`src/rtl/qc_ldpc_shift_sched.sv`:
```
// Shift scheduler for the QC-LDPC encoder rotate/accumulate datapath: walks the
// prototype table row by row and issues one rotate command per non-null circulant.
module qc_ldpc_shift_sched #(
   parameter int Z  = 81,
   parameter int MB = 4,
   parameter int KB = 20,
   parameter int SW = $clog2(Z),
   parameter int AW = $clog2(MB*KB),
   parameter int CW = $clog2(KB),
   parameter int RW = $clog2(MB)
) (
   input  logic          sysclk,
   input  logic          rst,
   input  logic          start,
   input  logic          abort,
   output logic          rom_en,
   output logic [AW-1:0] rom_addr,
   input  logic [SW:0]   rom_data,
   output logic          op_valid,
   input  logic          op_ready,
   output logic [CW-1:0] op_col,
   output logic [SW-1:0] op_shift,
   output logic          op_first,
   output logic          row_done,
   output logic [RW-1:0] row_idx,
   output logic          row_empty,
   output logic          done,
   output logic          busy,
   output logic          cfg_err
);

   typedef enum logic [2:0] {
      S_IDLE,
      S_FETCH,
      S_EVAL,
      S_ISSUE,
      S_ROW_END,
      S_DONE
   } state_t;

   localparam logic [CW-1:0] COL_LAST = CW'(KB - 1);
   localparam logic [RW-1:0] ROW_LAST = RW'(MB - 1);
   localparam logic [SW:0]   Z_LIM    = (SW+1)'(Z);

   state_t        state_q, state_d;
   logic [RW-1:0] row_q, row_d;
   logic [CW-1:0] col_q, col_d;
   logic          first_q, first_d;
   logic [CW-1:0] op_col_q, op_col_d;
   logic [SW-1:0] op_shift_q, op_shift_d;
   logic          op_first_q, op_first_d;
   logic          cfg_err_q, cfg_err_d;

   logic          entry_null;
   logic          entry_bad;
   logic          col_last;

   assign entry_null = rom_data[SW];
   assign entry_bad  = !entry_null && ({1'b0, rom_data[SW-1:0]} >= Z_LIM);
   assign col_last   = (col_q == COL_LAST);

   // NOTE: reset is synchronous, and all state uses non-blocking assignment so every
   // register samples the pre-edge value of its neighbours.
   always_ff @(posedge sysclk) begin
      if (rst) begin
         state_q    <= S_IDLE;
         row_q      <= '0;
         col_q      <= '0;
         first_q    <= 1'b0;
         op_col_q   <= '0;
         op_shift_q <= '0;
         op_first_q <= 1'b0;
         cfg_err_q  <= 1'b0;
      end else begin
         state_q    <= state_d;
         row_q      <= row_d;
         col_q      <= col_d;
         first_q    <= first_d;
         op_col_q   <= op_col_d;
         op_shift_q <= op_shift_d;
         op_first_q <= op_first_d;
         cfg_err_q  <= cfg_err_d;
      end
   end

   // NOTE: every next-state value is defaulted to its current value first, so no
   // path through the case statement can infer a latch.
   always_comb begin
      state_d    = state_q;
      row_d      = row_q;
      col_d      = col_q;
      first_d    = first_q;
      op_col_d   = op_col_q;
      op_shift_d = op_shift_q;
      op_first_d = op_first_q;
      cfg_err_d  = cfg_err_q;

      unique case (state_q)
         S_IDLE: begin
            if (start) begin
               row_d     = '0;
               col_d     = '0;
               first_d   = 1'b1;
               cfg_err_d = 1'b0;
               state_d   = S_FETCH;
            end
         end
         S_FETCH: state_d = S_EVAL;
         S_EVAL: begin
            if (!entry_null && !entry_bad) begin
               op_col_d   = col_q;
               op_shift_d = rom_data[SW-1:0];
               op_first_d = first_q;
               state_d    = S_ISSUE;
            end else begin
               if (entry_bad) cfg_err_d = 1'b1;
               if (col_last) begin
                  state_d = S_ROW_END;
               end else begin
                  col_d   = col_q + 1'b1;
                  state_d = S_FETCH;
               end
            end
         end
         S_ISSUE: begin
            if (op_ready) begin
               first_d = 1'b0;
               if (col_last) begin
                  state_d = S_ROW_END;
               end else begin
                  col_d   = col_q + 1'b1;
                  state_d = S_FETCH;
               end
            end
         end
         S_ROW_END: begin
            if (row_q != ROW_LAST) begin
               row_d   = row_q + 1'b1;
               col_d   = '0;
               first_d = 1'b1;
               state_d = S_FETCH;
            end else begin
               state_d = S_DONE;
            end
         end
         S_DONE:  state_d = S_IDLE;
         default: state_d = S_IDLE;
      endcase

      // Abort wins over a same-cycle handshake; cfg_err stays sticky across it.
      if (abort && state_q != S_IDLE) begin
         state_d    = S_IDLE;
         row_d      = '0;
         col_d      = '0;
         first_d    = 1'b0;
         op_col_d   = '0;
         op_shift_d = '0;
         op_first_d = 1'b0;
      end
   end

   assign rom_en    = (state_q == S_FETCH);
   assign rom_addr  = AW'(row_q * KB) + AW'(col_q);
   assign op_valid  = (state_q == S_ISSUE);
   assign op_col    = op_col_q;
   assign op_shift  = op_shift_q;
   assign op_first  = op_first_q;
   assign row_done  = (state_q == S_ROW_END);
   assign row_idx   = row_q;
   assign row_empty = (state_q == S_ROW_END) && first_q;
   assign done      = (state_q == S_DONE);
   assign busy      = (state_q != S_IDLE);
   assign cfg_err   = cfg_err_q;

endmodule

```
`config.mk`:
```
export PLATFORM = asap7
export DESIGN_NAME = qc_ldpc_shift_sched
export DESIGN_NICKNAME = d
export VERILOG_FILES = /design/src/rtl/qc_ldpc_shift_sched.sv
export SDC_FILE = /design/constraint.sdc
export NUM_CORES = 1
export LEC_CHECK = 0
export ABC_AREA = 1
export BUFFER_PORTS_ARGS = -buffer_cell BUFx2_ASAP7_75t_R
export CAP_MARGIN = 20
export CORE_MARGIN = 2
export CORE_UTILIZATION = 50
export CORNER = TC
export CTS_CLUSTER_SIZE = 24
export DETAILED_ROUTE_END_ITERATION = 10
export PLACE_DENSITY = 0.78
export SYNTH_ARGS = -nofsm -noshare
export SYNTH_HDL_FRONTEND = slang
export SYNTH_SLANG_ARGS = --single-unit
```
`constraint.sdc`:
```
# times in ps, capacitances in fF
create_clock -name sysclk -period 270 [get_ports sysclk]
set_clock_uncertainty 15 [all_clocks]
set_input_delay 13.5 -clock sysclk [delete_from_list [all_inputs] [get_ports sysclk]]
set_output_delay 13.5 -clock sysclk [all_outputs]
set_load 3 [all_outputs]
```
Yosys cells after proc, flatten, opt, wreduce, memory -nomap -nowiden --
Index checks and enable logic that the tools add are counted.
Word-level totals: register bits 25, input bits 13, output and inout port bits 29, word-level logic and storage cells 67
Operators by class: add/subtract/negate cells 3, multipliers 1, magnitude comparators 1, equal/unequal tests 12, muxes and demuxes 23, reductions and logical operators 19
Operators by type and width (number):
- $mux 5 | 5
- $pmux 5 s4 | 1
- $mux 3 | 5
- $pmux 3 s5 | 1
- $ne 2x2->1 const B | 4
- $reduce_and 4->1 | 2
- $add 7x5->7 | 1
- $ge 7x7->1 const B | 1
- $eq 3x2->1 const B | 2
- $eq 3x3->1 const B | 2
- $mux 1 | 6
- $reduce_bool 3->1 | 2
- $add 5x1->5 const B | 1
- $eq 5x5->1 const B | 1
- $mul 2x3->5 const B | 1
- $reduce_and 5->1 | 1
- $logic_and 1x1->1 | 4
- $mux 2 | 2
- $ne 2x1->1 const B | 2
- $pmux 2 s2 | 1
- $reduce_and 2->1 | 2
- $reduce_bool 2->1 | 2
- $reduce_bool 4->1 | 1
- $eq 3x1->1 const B | 1
- other kinds (7) | 8

Depth between registers and ports, before layout --
Gate-level depths: netlist of the first run.
depth in word-level cells 6, mapped depth 8, mapped depth without buffers 7

Worst setup path before layout of the first run --
No wires, ideal clock.
path kind flip-flop to flip-flop, start point register state_q[2], end point register op_col_q[4], in the netlist op_col[4], library setup time 21.4 ps, arrival time 230.0 ps, data required time 233.6 ps, path slack 3.6 ps, stages on the path, launching flop included 8, buffers on the path 1, period minus slack after synthesis 266.4 ps, cell sequence DFFHQNx1 INVx2 NOR2x2 INVx4 AOI21x1 INVx4 BUFx12f AOI211x1
Between the ends: longest elaborated chain between the ends 3, elaborated cells on any way between the ends 5, classes of those cells eq/ne (1); reduce/logical (4)
RTL lines:
- start: declaration | line 45 | state_t state_q, state_d;
- start signal: assignment | line 75 | state_q <= state_d;
- $reduce_bool 3->1
- named net busy | line 28 | output logic busy,
- $logic_and 1x1->1 | line 151 | if (abort && state_q != S_IDLE) begin
- $reduce_or 2->1 (no source line)
- end signal: assignment | line 79 | op_col_q <= op_col_d;
- end: declaration | line 49 | logic [CW-1:0] op_col_q, op_col_d;
The timed path passes the listed nets, and every way through them passes these cells. A chain may end at the register's enable or synchronous reset.

Worst setup path in the final report of the first run --
start point register row_q[0], in the netlist row_idx[0], end point output port rom_addr[5]
Between the ends: longest elaborated chain between the ends 2
RTL lines:
- start: declaration | line 46 | logic [RW-1:0] row_q, row_d;
- start signal: assignment | line 76 | row_q <= row_d;
- $mul 2x3->5 | line 163 | assign rom_addr = AW'(row_q * KB) + AW'(col_q);
- $add 7x5->7 | line 163
- end: declaration | line 17 | output logic [AW-1:0] rom_addr,
Every way passes these cells.

==> metrics.md, run 1 <==
| Metric | Value |
|---|---|
| Pwr dens | about 15000 nW/um^2 |
| Hold slack final | around 0.45 ps |
| Initial core utilization | 0.535 |
| Via density | 5.70 |
| Syn Inst Count | ~200 |
| Crit-path max cell delay | 70 ps |
| RSZ-0062 raised after global routing | yes |
| Fin. max-slew vios | 0 |
| Initial DRC count | 18 |
| Largest net degree at the start of global routing | 16 |
| Area grow syn2layout | 37.5% |
| Critical path class | flip-flop to output pin |
| Post-synthesis sequential area ratio | 0.288 |
| Multi-input logic area | 15.1 sq um |
| Drt pass-1 iters | 3 |
| Die height | ~11 um |
| Critical Path Source Type | flip-flop |
| # rows | 25 |
| Number of global-route vias before repair | about 1900 |
| # IOs | between 40 and 50 |
| Setup crit end kind | output pin |
| Die width | roughly 11 um |
| Max cap viols | 0 |
| Relative slew slack | 0.824 |
| F_max | 3320 MHz |
| Placer congestion estimate | roughly 0.52 |
| CTS clk-pin slew, worst paths | approximately 50 ps |
| Failing checks | setup timing |
| Core area | approximately 47 sq um |
| #FFs+latches synth | 25 |
| Final core occ | 0.735 |
| Vias | a little under 2000 |
| Leak Pwr | 33.2 nW |
| Routed len/inst | between 1.5 and 2 um |
| Fraction of layout cells with a size suffix above 1 | 0.443 |
| Yosys Warn Count | 1 |
| # clock sinks | 25 |
| CP arrival | approximately 270 ps |
| CP Cell Sequence | NOR2x1 > FAx1 > INVx1 > FAx1 > XOR2x2 > BUFx6f |
| Syn avg cell area | 0.126 sq um |
| Synth Flop Type | DFFHQNx1 |
| GR Overflow Total | 0 |
| GR Util All Layers | 0.0549 |
| Slowest CP cell | DFFHQNx1 |
| Status | finished, violations left |
| Final setup viols | 3 |
| Critical Path Fanout Max | 3 |
| Clock Latency Late Sink | 53 ps |
| Global-route wire length before repair | approximately 900 um |
| TritonCTS clock tree | built |
| Seq. cell area | roughly 7.3 sq um |
| Dpl hpwl | 411 um |
| Worst hold path type | input pin to flip-flop |
| Worst Setup Slack, final | -31.2 ps |
| Slew @ Worst Pin | approximately 56 ps |
| Ys async rst share | 0 |
| DRC violations left | 0 |
| Final worst path period share | 1.12 |
| Cts bufs inserted | 3 |
| Fill cell count | approximately 240 |
| Post-Syn Nets | between 200 and 250 |
| ANT cells | 0 |
| Library cells used by synthesis | 28 |
| Minimum clock period | 301 ps |
| Critical Path RT | 242 ps |
| Clock Path Buffers | 2 |
| Htree depth | 1 |
| Post-route ant nets | 0 |
| Number of port buffers | 41 |
| Mapped Area | 25.3 sq um |
| Die area | roughly 120 sq um |
| Final Hold Viols | 0 |
| Fin nets | approximately 310 |
| VDD IR max | 4.15 mV |
| Wirelength, routed | between 500 and 600 um |
| Clock root buffer | BUFx2 |
| Most common cell on crit path | FAx1 |
placed cells by master, fill, tap and decap left out, drive strengths merged:
cell    netlist  final
OAI21         9      9
XOR2          2      2
NAND3        10     10
AOI211       13     13
OR3           3      3
FA            2      2
AO21          3      3
OA21          6      6
AND3          4      4
BUF           8    103
AOI221        1      1
INV          43     43
NOR2         35     35
AOI21        14     14
NOR3          5      5
NAND2        15     15
AND2          3      3
DFFHQN       25     25
synth_stat cells, types with 3 or more instances:
library cell,n,area share
AO21x1,3,0.010
DFFHQNx1,25,0.29
NOR2x2,3,0.017
AOI21x1,14,0.064
BUFx6f,3,0.017
NAND3x1,9,0.057
NAND2x1,13,0.045
AND2x2,3,0.010
OR3x1,3,0.010
OA21x2,6,0.024
NOR2x1,32,0.11
OAI21x1,9,0.041
AOI211x1,13,0.090
AND3x1,4,0.014
INVx2,4,0.0092
NOR3x1,4,0.025
INVx1,37,0.064
per-layer routing:
layer / share of wire / track usage / routed length, um
M2: 0.38 / 0.117 / 203
M3: 0.50 / 0.111 / 271
M4: 0.091 / 0.0246 / 49
M5: 0.026 / 0.0123 / 14
M6: 0 / 0 / 0
M7: 0 / 0 / 0
registers in the layout (all words and copies together) (netlist names):
signal and flops:
state_q 3, op_first 1, cfg_err 1, op_shift 7
col_q 5, row_idx 2, op_col 5, first_q 1
cell families (layout without fill, tap and decap cells):
kind of cell               after synthesis  count (layout)  synth area share
AOI/OAI and AO/OA                       46              46             0.238
and+or+nand+nor                         75              75             0.324
buffers and inverters                   51             146             0.121
DFF                                     25              25             0.288
adders and majority gates                2               2            0.0161
xor gates and xnor gates                 2               2            0.0127
report_power, final:
group	total [mW]	switching, mW	leakage [nW]	internal, mW
clock	0.0856	0.0374	0.921	0.0482
sequential	0.150	0.0158	5.51	0.134
combinational	0.284	0.171	26.8	0.113
total	0.520	0.224	33.2	0.296
area by class of cell:
type                       instances  area share
clock buffer                       4      0.0188
multi-input combinational        125       0.435
tap                               50      0.0419
inverter                          43      0.0586
sequential                        25       0.209
timing repair buffer              99       0.237
per-stage QoR:
| stage | power (mW) | setup TNS, ps | setup slack [ps] | area [sq um] | cells |
|---|---|---|---|---|---|
| 2_1_floorplan | 0.345 | 0 | 3.60 | 25.3 | 201 |
| 3_3_place_gp | 0.402 | 0 | 7.31 | 30.9 | 305 |
| 3_5_place_dp | 0.403 | -0.0920 | -0.0920 | 30.9 | 305 |
| 4_1_cts | 0.507 | -88.0 | -32.7 | 34.3 | 341 |
| 5_1_grt | 0.536 | -131 | -47.2 | 34.8 | 346 |
| 6_report | 0.520 | -82.3 | -31.2 | 34.8 | 346 |
worst paths after layout:
path,start,to,slack (ps),cells after the start
max,row_idx[0],rom_addr[5],-31,6
min,rom_data[4],op_shift[4],0.5,5
max reg2reg,state_q[1],row_idx[1],8,8
min reg2reg,op_col[1],op_col[1],42,1
critical path, delay by kind of cell, from the launching register on:
family	cells	cell delay, ps
flip-flops	1	70
adder cells (fa/ha/maj)	2	57
buffers and inverters	2	37
XOR/XNOR	1	36
AND/OR/NAND/NOR	1	20
repair_timing:
action / in CTS / in global routing
resized for setup: 8 / 2
setup buffers: 5 / 5
endpoints found under the hold margin: 23 / 0
setup endpoints to repair: 9 / 20
cloned: 0 / 0
pin swaps: 6 / 1
hold buffers: 27 / 0
(Power assumes the default switching activity.)
==> run 2, diff against run 1 <==
--- a/config.mk
+++ b/config.mk
@@ -8,12 +8,14 @@
 export ABC_AREA = 1
 export BUFFER_PORTS_ARGS = -buffer_cell BUFx2_ASAP7_75t_R
 export CAP_MARGIN = 20
+export CELL_PAD_IN_SITES_DETAIL_PLACEMENT = 1
+export CELL_PAD_IN_SITES_GLOBAL_PLACEMENT = 1
 export CORE_MARGIN = 2
-export CORE_UTILIZATION = 50
+export CORE_UTILIZATION = 39
 export CORNER = TC
 export CTS_CLUSTER_SIZE = 24
 export DETAILED_ROUTE_END_ITERATION = 10
-export PLACE_DENSITY = 0.78
+export PLACE_DENSITY_LB_ADDON = 0.1
 export SYNTH_ARGS = -nofsm -noshare
 export SYNTH_HDL_FRONTEND = slang
 export SYNTH_SLANG_ARGS = --single-unit
==> metrics.md, run 2 (synthesized netlist as in run 1, its figures left out) <==
| Metric | Value |
|---|---|
| Critical Path Source Type | flip-flop |
| Depth of the most critical reg-to-reg path | 8 |
| ANT cells | 0 |
| Placer congestion estimate | 0.544 |
| Initial DRC count | 34 |
| Most common cell after layout, fill and taps aside | BUFx2 |
| Worst hold path type | input pin to flip-flop |
| Routed M4 length | about 62 um |
| Most common cell on crit path | FAx1 |
| CTS clk-pin slew, worst paths | 48 ps |
| WHS Endpoint | state_q[0] |
| Status | finished, violations left |
| Setup crit end kind | output pin |
| CP Cell Sequence | NOR2x1 > FAx1 > INVx1 > FAx1 > XOR2x2 > BUFx6f |
| Cts bufs inserted | 3 |
| Die height | roughly 12 um |
| Seq. cell area | approximately 7.3 sq um |
| Crit-path max cell delay | between 60 and 70 ps |
| Inst Count DP | 314 |
| Vias | about 2000 |
| Htree depth | 1 |
| Multi-input logic area | approximately 16 sq um |
| DRC violations left | 0 |
| Routed len/inst | between 1.5 and 2 um |
| Cell family with most CP delay | flip-flops |
| Final worst path period share | 1.09 |
| Routed wl M3 | roughly 280 um |
| Logic pwr share | 0.565 |
| Relative slew slack | 0.825 |
| Area grow syn2layout | 40.3% |
| Reg2reg start | state_q[0] |
| Hold depth | 5 |
| CP arrival | ~270 ps |
| Sw frac | 0.434 |
| Critical Path RT | 242 ps |
| Internal Power | 303 uW |
| # rows | 29 |
| Worst Hold Launch | rom_data[7] |
| # clock sinks | 25 |
| Minimum clock period | a little under 300 ps |
| Final TNS setup | -62.6 ps |
| Non-filler cells, final | between 300 and 400 |
| RSZ-0062 raised after global routing | yes |
| Number of port buffers | between 40 and 50 |
| Fin nets | 313 |
| Failing checks | setup timing |
| FF-to-FF End | col_q[0] |
| Fin. max-slew vios | 0 |
| GR Util All Layers | 0.0510 |
| Most frequent cells in the layout | BUFx2 (69), INVx1 (35), NOR2x1 (31) |
| Max cap viols | 0 |
| R2r setup slk | roughly 2.1 ps |
| Clock Path Buffers | 2 |
| VDD IR max | 4.91 mV |
| Clock Latency Late Sink | 52 ps |
| Final setup viols | 3 |
| Fraction of layout cells with a size suffix above 1 | 0.461 |
| F_max | roughly 3400 MHz |
| TritonCTS clock tree | built |
| Core area | between 60 and 70 sq um |
| Global-route wire length before repair | approximately 990 um |
| Sequential power share | 0.278 |
| Die width | around 12 um |
| Clock share of power | 0.157 |
| Leak Pwr | approximately 33 nW |
| Slowest CP cell | DFFHQNx1 |
| Pre-CTS setup slack | around 8.9 ps |
| Max FFs per register | 7 |
| Slew @ Worst Pin | approximately 56 ps |
| Number of global-route vias before repair | between 1500 and 2000 |
| Dpl hpwl | between 400 and 500 um |
| Via density | about 5.5 |
| Pwr dens | roughly 15000 nW/um^2 |
| GR Overflow Total | 0 |
| WP buf/inv | 2 |
| Final Hold Viols | 0 |
| P_sw | 233 uW |
| Die area | ~150 sq um |
| Clock root buffer | BUFx2 |
| Drt pass-1 iters | 2 |
| Largest net degree at the start of global routing | 16 |
| WL M2 | approximately 240 um |
| Initial core utilization | 0.405 |
| Wirelength, routed | roughly 600 um |
| Worst Setup Slack, final | -24.5 ps |
| Critical path class | flip-flop to output pin |
| Fill cell count | ~490 |
| Post-route ant nets | 0 |
| Critical Path Fanout Max | 2 |
| # IOs | between 40 and 50 |
run 2: cell types whose count changed in the layout (fill, tap and decap cells not counted):
| cell | before | now |
|---|---|---|
| BUFx3 | 25 | 27 |
| INVx1 | 36 | 35 |
| BUFx6f | 9 | 7 |
| NOR2x2 | 5 | 4 |
| NAND3x2 | 1 | 5 |
| INVx2 | 5 | 6 |
| NAND2x2 | 3 | 4 |
| NOR2x1 | 30 | 31 |
| NAND3x1 | 9 | 5 |
| NAND2x1 | 12 | 11 |
| BUFx2 | 68 | 69 |
run 2: power groups by stage:
stage / clock network (mW) / logic (mW) / registers, mW
detailed placement: 0 / 0.259 / 0.155
CTS: 0.0860 / 0.274 / 0.148
global placement: 0 / 0.259 / 0.155
global route: 0.0887 / 0.317 / 0.150
floorplan: 0 / 0.194 / 0.151
finish: 0.0842 / 0.303 / 0.149
run 2: layout make-up:
type                            instances  share of cell area
Multi-Input combinational cell        125               0.441
Timing Repair Buffer                  100               0.230
Sequential cell                        25               0.205
Inverter                               43              0.0578
Tap cell                               58              0.0476
Clock buffer                            4              0.0185
run 2: stage by stage:
step | utilization | instance area (sq um) | hold WS [ps] | total power [mW]
4_1_cts | 0.549 | 34.4 | 1.11 | 0.508
6_report | 0.568 | 35.6 | 1.57 | 0.536
5_1_grt | 0.568 | 35.6 | 2.30 | 0.556
3_3_place_gp | 0.497 | 31.1 | 12.8 | 0.414
3_5_place_dp | 0.497 | 31.1 | 13.3 | 0.414
2_1_floorplan | - | 25.3 | -6.79 | 0.345
run 2: how the worst max path moves through the flow:
stage          slack [ps]       start          end  cells past startpoint
3_3_place_gp           11  state_q[1]     col_q[2]                      8
2_1_floorplan           4  state_q[2]    op_col[4]                      7
6_report              -24    col_q[2]  rom_addr[5]                      6
4_1_cts               -28    col_q[2]  rom_addr[4]                      6
3_5_place_dp            9  state_q[0]     col_q[1]                      8
5_1_grt               -43    col_q[2]  rom_addr[4]                      6
run 2: worst reg2reg max path, delay by kind of cell, from the launching register on:
kind	cells	stage delay (ps)
AND/OR/NAND/NOR	4	84
flip-flops	1	80
buffers and inverters	2	46
AO/OA/AOI/OAI	2	30
run 2: routing by layer:
layer,vias to the layer above,share of wire,global-route usage
M1,816,-,-
M2,1060,0.40,0.109
M3,74,0.47,0.100
M4,17,0.10,0.0275
M5,0,0.022,0.0103
M6,0,0,0
M7,-,0,0
run 2: what timing repair did:
action,CTS,global route
gates resized for setup,7,9
endpoints found under the setup margin,5,12
hold endpoints to repair,19,0
hold buffers,28,0
pin swaps,1,9
gates cloned,0,1
setup buffers,4,4
==> run 3, diff against run 2 <==
--- a/config.mk
+++ b/config.mk
@@ -5,13 +5,12 @@
 export SDC_FILE = /design/constraint.sdc
 export NUM_CORES = 1
 export LEC_CHECK = 0
-export ABC_AREA = 1
 export BUFFER_PORTS_ARGS = -buffer_cell BUFx2_ASAP7_75t_R
 export CAP_MARGIN = 20
 export CELL_PAD_IN_SITES_DETAIL_PLACEMENT = 1
 export CELL_PAD_IN_SITES_GLOBAL_PLACEMENT = 1
 export CORE_MARGIN = 2
-export CORE_UTILIZATION = 39
+export CORE_UTILIZATION = 37
 export CORNER = TC
 export CTS_CLUSTER_SIZE = 24
 export DETAILED_ROUTE_END_ITERATION = 10
==> constraint.sdc (replaced) <==
# times in ps, capacitances in fF
create_clock -name sysclk -period 270 [get_ports sysclk]
set_clock_uncertainty 15 [all_clocks]
set_input_delay 54 -clock sysclk [delete_from_list [all_inputs] [get_ports sysclk]]
set_output_delay 54 -clock sysclk [all_outputs]
set_load 3 [all_outputs]
==> metrics.md, run 3 <==
| Metric | Value |
|---|---|
| Status | finished, violations left |
| Failing checks | setup timing |
| Non-filler cells, final | slightly above 300 |
| Multi-input logic area | around 12 sq um |
| Cts bufs inserted | 3 |
| GR Util All Layers | 0.0463 |
| Post-route cell area | a little under 30 sq um |
| Leak Pwr | 32.8 nW |
| CP arrival | roughly 270 ps |
| Max FFs per register | 7 |
| Final setup viols | 14 |
| Setup crit end kind | output pin |
| Mapped Area | around 21 sq um |
| Relative slew slack | 0.819 |
| GR Overflow Total | 0 |
| Die height | between 10 and 15 um |
| Pre-CTS setup slack | -6.88 ps |
| Number of port buffers | 41 |
| TritonCTS clock tree | built |
| Critical Path RT | between 200 and 250 ps |
| Worst Setup Slack, final | -66.8 ps |
| Post-route ant nets | 0 |
| Max cap viols | 0 |
| Number of global-route vias before repair | around 1700 |
| Pwr dens | 16600 nW/um^2 |
| Final Hold Viols | 0 |
| Via density | between 5 and 6 |
| Initial core utilization | 0.384 |
| Critical path class | flip-flop to output pin |
| Synth top area cells | DFFHQNx1 (35%), OA211x2 (8.9%), INVx1 (6.1%) |
| CTS clk-pin slew, worst paths | approximately 45 ps |
| Top cell type's share of synthesized area | 0.349 |
| Core area | around 54 sq um |
| Routed len/inst | between 1.5 and 2 um |
| Minimum clock period | between 300 and 400 ps |
| Fin. max-slew vios | 0 |
| Synth Flop Type | DFFHQNx1 |
| Fraction of layout cells with a size suffix above 1 | 0.542 |
| Vias | 1815 |
| Most frequent cells in the layout | BUFx2 (36), BUFx3 (36), INVx1 (26) |
| Clock Latency Late Sink | around 51 ps |
| Final worst path period share | 1.25 |
| F_max | about 3000 MHz |
| Fill cell count | approximately 420 |
| Yosys Warn Count | 1 |
| Area leader, netlist | DFFHQNx1 |
| DRC violations left | 0 |
| Clock Path Buffers | 2 |
| Top-count cell post-synth | INVx1 |
| Clock root buffer | BUFx2 |
| VDD IR max | ~3.7 mV |
| Fin nets | ~270 |
| Drt pass-1 iters | 2 |
| # clock sinks | 25 |
| Most frequent cells after synthesis | INVx1 (29), DFFHQNx1 (25), OA211x2 (16), NAND2x1 (13), AND2x2 (11) |
| Die area | 133 sq um |
| # IOs | 42 |
| Slew @ Worst Pin | approximately 58 ps |
| Dpl hpwl | 410 um |
| Syn Inst Count | 176 |
| Htree depth | 1 |
| Library cells used by synthesis | 29 |
| # rows | 27 |
| Largest net degree at the start of global routing | 29 |
| Inst Count DP | 283 |
| Area grow syn2layout | 40.4% |
| R2r setup slk | -5 ps |
| Wirelength, routed | about 540 um |
| Worst hold path type | input pin to flip-flop |
| #FFs+latches synth | 25 |
| Critical Path Fanout Max | 2 |
| Ys async rst share | 0 |
| ANT cells | 0 |
| Placer congestion estimate | about 0.53 |
| Global-route wire length before repair | 825 um |
| Critical Path Source Type | flip-flop |
| Post-synthesis sequential area ratio | 0.349 |
| Seq. cell area | between 7 and 8 sq um |
| Total Power | 486 uW |
| RSZ-0062 raised after global routing | yes |
| Syn avg cell area | roughly 0.12 sq um |
| Initial DRC count | 25 |
| Dpl cell area | 26.7 sq um |
| Die width | approximately 12 um |
| Post-Syn Nets | about 190 |
## run 3: worst max-delay path, cell delays in order, from the launching register on
cell	delay, ps
DFFHQNx1	66
NOR2x1	20
FAx1	24
INVx1	18
FAx1	34
XOR2x2	36
BUFx6f	18
## run 3: power breakdown
| group | leakage, nW | switching, mW | internal (mW) |
|---|---|---|---|
| sequential | 5.56 | 0.0122 | 0.135 |
| combinational | 26.9 | 0.135 | 0.155 |
| clock | 0.273 | 0.0345 | 0.0152 |
| total | 32.8 | 0.182 | 0.304 |
## run 3: path summary, 6_finish.rpt
kind / start / end / depth (start not counted)
worst max register to register: state_q[2] / first_q / 6
worst min register to register: first_q / first_q / 2
worst max-delay path: row_idx[0] / rom_addr[5] / 6
worst min-delay path: rst / cfg_err / 3
## run 3: layout make-up
class,instances,share of cell area
Multi-Input combinational cell,110,0.395
Timing Repair Buffer,79,0.242
Clock buffer,4,0.00995
Inverter,31,0.0502
Sequential cell,25,0.249
Tap cell,54,0.0537
## run 3: layer usage
metal / vias up / part of all wire / wire length, um / GRT usage
M1: 739 / - / - / -
M2: 968 / 0.38 / 203 / 0.0921
M3: 81 / 0.51 / 273 / 0.0991
M4: 27 / 0.074 / 40 / 0.0184
M5: 0 / 0.034 / 18 / 0.0137
M6: 0 / 0 / 0 / 0
M7: - / 0 / 0 / 0
## run 3: metrics by stage
stage | util | TNS (ps) | hold slack, ps
global placement | 0.491 | -17.6 | 55.6
finish | 0.540 | -288 | 7.89
CTS | 0.520 | -279 | 7.14
floorplan | - | -13.0 | 36.2
detailed placement | 0.491 | -39.0 | 56.0
global route | 0.540 | -418 | 5.47
## run 3: what timing repair did
action                                  CTS  global route
gates resized for setup                  25             5
setup buffers                             5             9
endpoints found under the setup margin   11            25
hold buffers                              1             0
endpoints found under the hold margin     1             0
cloned                                    0             1
pin swaps                                 6            13
## run 3: kinds of logic after synthesis
| kind of cell | share of synthesized area |
|---|---|
| xor+xnor | 0.0154 |
| fa+ha+maj | 0.0196 |
| flops | 0.349 |
| simple gates | 0.251 |
| compound gates | 0.255 |
| buf+inv | 0.110 |
